<file path="src/rtl/imem_loader.sv">
// Streaming instruction-memory loader: count header plus 3 bytes per word, then releases the CPU.
// Optional trailing XOR checksum byte is enabled by defining IMEM_LOADER_CSUM_EN.
module imem_loader #(
  parameter int ADDR_W    = 14,
  parameter int WORD_W    = 19,
  parameter int MAX_WORDS = 16384
) (
  input  logic              clk,
  input  logic              rst,
  input  logic              start,
  input  logic              byte_valid,
  input  logic [7:0]        byte_data,
  output logic              byte_ready,
  output logic              we_IM,
  output logic [WORD_W-1:0] codein,
  output logic [ADDR_W-1:0] immd,
  output logic              cpu_en,
  output logic              busy,
  output logic              done,
  output logic              err
);

  // Bits of the word carried by the first payload byte.
  localparam int HI_W = WORD_W - 16;

  typedef enum logic [3:0] {
    S_IDLE,
    S_HDR_HI,
    S_HDR_LO,
    S_B0,
    S_B1,
    S_B2,
    S_WRITE,
`ifdef IMEM_LOADER_CSUM_EN
    S_CSUM,
`endif
    S_DONE,
    S_ERR
  } state_t;

`ifdef IMEM_LOADER_CSUM_EN
  localparam state_t S_END = S_CSUM;
`else
  localparam state_t S_END = S_DONE;
`endif

  state_t            st, nxt;
  logic [7:0]        hdr_hi;
  logic [15:0]       remain;
  logic [ADDR_W-1:0] addr;
  logic [HI_W-1:0]   w_hi;
  logic [7:0]        w_mid;
  logic              fire;
  logic [15:0]       hdr_cnt;
  logic              nxt_rdy;
`ifdef IMEM_LOADER_CSUM_EN
  logic [7:0]        csum;
`endif

  assign fire    = byte_valid & byte_ready;
  assign hdr_cnt = {hdr_hi, byte_data};

  always_comb begin
    nxt = st;
    unique case (st)
      S_IDLE:   if (start) nxt = S_HDR_HI;
      S_HDR_HI: if (fire) nxt = S_HDR_LO;
      S_HDR_LO: if (fire) begin
        if ({1'b0, hdr_cnt} > 17'(MAX_WORDS)) nxt = S_ERR;
        else if (hdr_cnt == 16'd0)            nxt = S_END;
        else                                  nxt = S_B0;
      end
      S_B0:     if (fire) nxt = (|byte_data[7:HI_W]) ? S_ERR : S_B1;
      S_B1:     if (fire) nxt = S_B2;
      S_B2:     if (fire) nxt = S_WRITE;
      S_WRITE:  nxt = (remain == 16'd1) ? S_END : S_B0;
`ifdef IMEM_LOADER_CSUM_EN
      S_CSUM:   if (fire) nxt = (byte_data == csum) ? S_DONE : S_ERR;
`endif
      S_DONE:   nxt = S_IDLE;
      S_ERR:    nxt = S_IDLE;
      default:  nxt = S_IDLE;
    endcase
  end

  // Outputs are registered from the next state so they line up with the state they describe.
  always_comb begin
    nxt_rdy = 1'b0;
    unique case (nxt)
      S_HDR_HI, S_HDR_LO, S_B0, S_B1, S_B2: nxt_rdy = 1'b1;
`ifdef IMEM_LOADER_CSUM_EN
      S_CSUM:                               nxt_rdy = 1'b1;
`endif
      default:                              nxt_rdy = 1'b0;
    endcase
  end

  always_ff @(posedge clk) begin
    if (rst) begin
      st         <= S_IDLE;
      byte_ready <= 1'b0;
      we_IM      <= 1'b0;
      codein     <= '0;
      immd       <= '0;
      cpu_en     <= 1'b0;
      busy       <= 1'b0;
      done       <= 1'b0;
      err        <= 1'b0;
      hdr_hi     <= '0;
      remain     <= '0;
      addr       <= '0;
      w_hi       <= '0;
      w_mid      <= '0;
`ifdef IMEM_LOADER_CSUM_EN
      csum       <= '0;
`endif
    end else begin
      st         <= nxt;
      byte_ready <= nxt_rdy;
      busy       <= (nxt != S_IDLE);
      we_IM      <= (nxt == S_WRITE);
      unique case (st)
        S_IDLE: if (start) begin
          done   <= 1'b0;
          err    <= 1'b0;
          cpu_en <= 1'b0;
          addr   <= '0;
`ifdef IMEM_LOADER_CSUM_EN
          csum   <= '0;
`endif
        end
        S_HDR_HI: if (fire) hdr_hi <= byte_data;
        S_HDR_LO: if (fire) remain <= hdr_cnt;
        S_B0:     if (fire) w_hi   <= byte_data[HI_W-1:0];
        S_B1:     if (fire) w_mid  <= byte_data;
        S_B2: if (fire) begin
          codein <= {w_hi, w_mid, byte_data};
          immd   <= addr;
        end
        S_WRITE: begin
          addr   <= addr + 1'b1;
          remain <= remain - 16'd1;
        end
        default: ;
      endcase
`ifdef IMEM_LOADER_CSUM_EN
      if (fire && st != S_CSUM) csum <= csum ^ byte_data;
`endif
      if (nxt == S_DONE) begin
        done   <= 1'b1;
        cpu_en <= 1'b1;
      end
      if (nxt == S_ERR) begin
        err    <= 1'b1;
        cpu_en <= 1'b0;
      end
    end
  end

endmodule

</file>
<file path="config.mk">
export PLATFORM = ihp-sg13g2
export DESIGN_NAME = imem_loader
export DESIGN_NICKNAME = d
export VERILOG_FILES = /design/src/rtl/imem_loader.sv
export SDC_FILE = /design/constraint.sdc
export NUM_CORES = 1
export LEC_CHECK = 0
export ABC_AREA = 1
export BUFFER_PORTS_ARGS = -buffer_cell sg13g2_buf_2
export CAP_MARGIN = 0
export CELL_PAD_IN_SITES_DETAIL_PLACEMENT = 1
export CELL_PAD_IN_SITES_GLOBAL_PLACEMENT = 2
export CORE_MARGIN = 18
export CORE_UTILIZATION = 38
export DETAILED_ROUTE_END_ITERATION = 12
export GPL_TIMING_DRIVEN = 0
export PLACE_DENSITY_LB_ADDON = 0.2
export SKIP_CTS_REPAIR_TIMING = 1
export SYNTH_ARGS = -nofsm -noshare
export SYNTH_HDL_FRONTEND = slang
export SYNTH_SLANG_ARGS = --single-unit
</file>
<file path="constraint.sdc">
create_clock -name clk -period 1.6 [get_ports clk]
set_clock_uncertainty 0.05 [all_clocks]
set_input_delay 0.08 -clock clk [delete_from_list [all_inputs] [get_ports clk]]
set_output_delay 0.08 -clock clk [all_outputs]
set_load 0.02 [all_outputs]
</file>
==> results_dict.tcl <==
set metrics [dict create \
    status "finished with violations" \
    failed_checks "fanout limit" \
    cp_max_fo 6 \
    gr-usage-metal4 0 \
    netlist_area_um2 8120 \
    busiest_layer "Metal2" \
    maxSlewHeadroom 0.881 \
    ys_seq_elements 92 \
    cts_num_sinks 92 \
    worstMarginPinSlew_ps 297 \
    ioPinCount 51 \
    synth_cells 540 \
    clock_latency_ps 300 \
    num_rows 38 \
    drv_fanout 1 \
    cp_cell_sequence "nand3_1, nor3_2, nand4_1, buf_4, nor3_2, nand4_1, buf_2, nand2_1, nand2_1, nor2_1" \
    floorplan.initialDensity 0.388 \
    grt_pass1_vias 4384 \
    dp_hpwl_um 14700 \
    grt_max_degree 17 \
    period_needed_ps 1530 \
    antenna_found_initial 0 \
    ant_nets 0 \
    cts_buffers 17 \
    post_route_cells_drive_above_1_share 0.129 \
    ys_seq_area_frac 0.555 \
    ir_drop_mv 6.66 \
    die_h_um 182 \
    nWellTaps 0 \
    metal2_usage 0.195 \
    hp-class "in -> reg" \
    drt_iter0_drc 167 \
    setup_ws_ps 70.9 \
    p_leak_nw 635 \
    post-place-ws_ps -282 \
    vias_per_cell 5.47 \
    io_buffers 50 \
    max_stage_delay_ps 240 \
    endpoint_kind "flop" \
    grt_pass1_wl_um 29600 \
    cts-root-buf "buf_8" \
    cts_tree "built" \
    grt_usage 0.0792 \
    worstPathRequired_ps 1720 \
    die_w_um 182 \
    core_um2 20900 \
    finalCritPeriodShare 0.956 \
    routed_wl_um 19200 \
    overflow 0 \
    register_area_um2 4510 \
    final_nets 757 \
    ys_types 22 \
    finalPower_w 0.00558 \
    cts_buffer_depth 2 \
    grtUsagemetal3 0.130 \
    antenna_cells 0 \
    syn_to_final_growth_pct 29.3 \
    avgSynthCellArea_um2 15.0 \
    maxCapViolations 0 \
    multi_input_area_um2 2980 \
    cp-start-kind "flop" \
    p_per_area_nw_per_um2 532 \
    wire_per_inst_um 25.7 \
    max_freq_mhz 654 \
    vias 4083 \
    critPathSlowestCell "dfrbpq_1" \
    final_cell_mix "dfrbpq_1 (92), tiehi (92), inv_1 (91), a21oi_1 (84), o21ai_1 (80)" \
    gp_congestion 0.477 \
    arrival_ps 1650 \
    dieArea_um2 33200 \
    fillCellCount 1466 \
    ys_warn_count 1 \
    crit_type "reg -> reg" \
    hold_violations 0 \
    path_clk_slew_ps 30 \
    setup_viol 0 \
    ctsHtreeMaxLevel 4 \
    slew_violations 0 \
    drtPass1Iterations 5 \
    drc 0 \
]
[critical path: cells and delay by family, from the launching register on]
family / cells / cell delay [ps]
flip-flops: 1 / 240
buffers and inverters: 2 / 230
AND/OR/NAND/NOR: 8 / 890
[kinds of logic after synthesis]
group	count (synthesis)	share of synthesized area
buf+inv	115	0.0836
other cells	1	0.000894
flops	92	0.555
compound gates	179	0.209
simple gates	153	0.151
[metal layers]
| metal | wire, um | up-vias |
|---|---|---|
| Metal1 | - | 2182 |
| Metal2 | 10100 | 1851 |
| Metal3 | 8830 | 50 |
| Metal4 | 299 | 0 |
| Metal5 | 0 | - |
[flip-flops by register name, indices dropped and copies added, names as in the netlist]
name and flops:
w_hi 3, busy 1, cpu_en 1, we_IM 1, st 4, done 1
byte_ready 1, hdr_hi 8, remain 16, codein 19, w_mid 8, immd 14
addr 14, err 1
[where the power goes]
part	switching (W)	total (W)	internal, W
clock	0.000716	0.00222	0.00150
combinational	0.000150	0.000212	0.0000621
sequential	0.0000102	0.00315	0.00314
[cell usage after synthesis (all sizes together)]
cell type	instances	area share
dfrbpq	92	0.56
inv	90	0.061
a21oi	86	0.097
o21ai	80	0.089
nand2	74	0.066
nor2	32	0.029
buf	25	0.023
nand3	15	0.017
nor3	11	0.014
a221oi	10	0.018
nand2b	6	0.0067
nor4	6	0.0080
nand4	4	0.0054
a21o	3	0.0047
nor2b	3	0.0034
and2	1	0.0011
or2	1	0.0011
tiehi	1	0.00089
[final cells by class]
cell class / count / share of cell area
Clock inverter: 4 / 0.00207
Timing Repair Buffer: 95 / 0.0844
Multi-Input combinational cell: 332 / 0.283
Sequential cell: 92 / 0.429
Buffer: 25 / 0.0178
Tie cell: 92 / 0.0636
Inverter: 90 / 0.0479
Clock buffer: 17 / 0.0714
[metrics by stage]
stage | cells | utilization | hold slack (ps) | setup TNS (ps) | area (um^2)
after floorplan | 631 | - | 150 | 0 | 8780
after global placement | 681 | 0.442 | 226 | -37.5 | 9230
after detailed placement | 707 | 0.451 | 228 | -6770 | 9420
after CTS | 728 | 0.488 | -42.6 | -7350 | 10200
after global routing | 747 | 0.502 | 2.31 | -32.2 | 10500
final | 747 | 0.502 | 7.85 | 0 | 10500
[worst paths after layout]
kind	startpoint	end	cells past startpoint	slack, ps
worst max register to register	addr[0]	addr[13]	10	70
worst max-delay path	addr[0]	addr[13]	10	70
worst min-delay path	byte_data[0]	codein[0]	3	8
worst min register to register	codein[14]	codein[14]	2	230
Note: power is estimated with default switching activity, not from simulation.
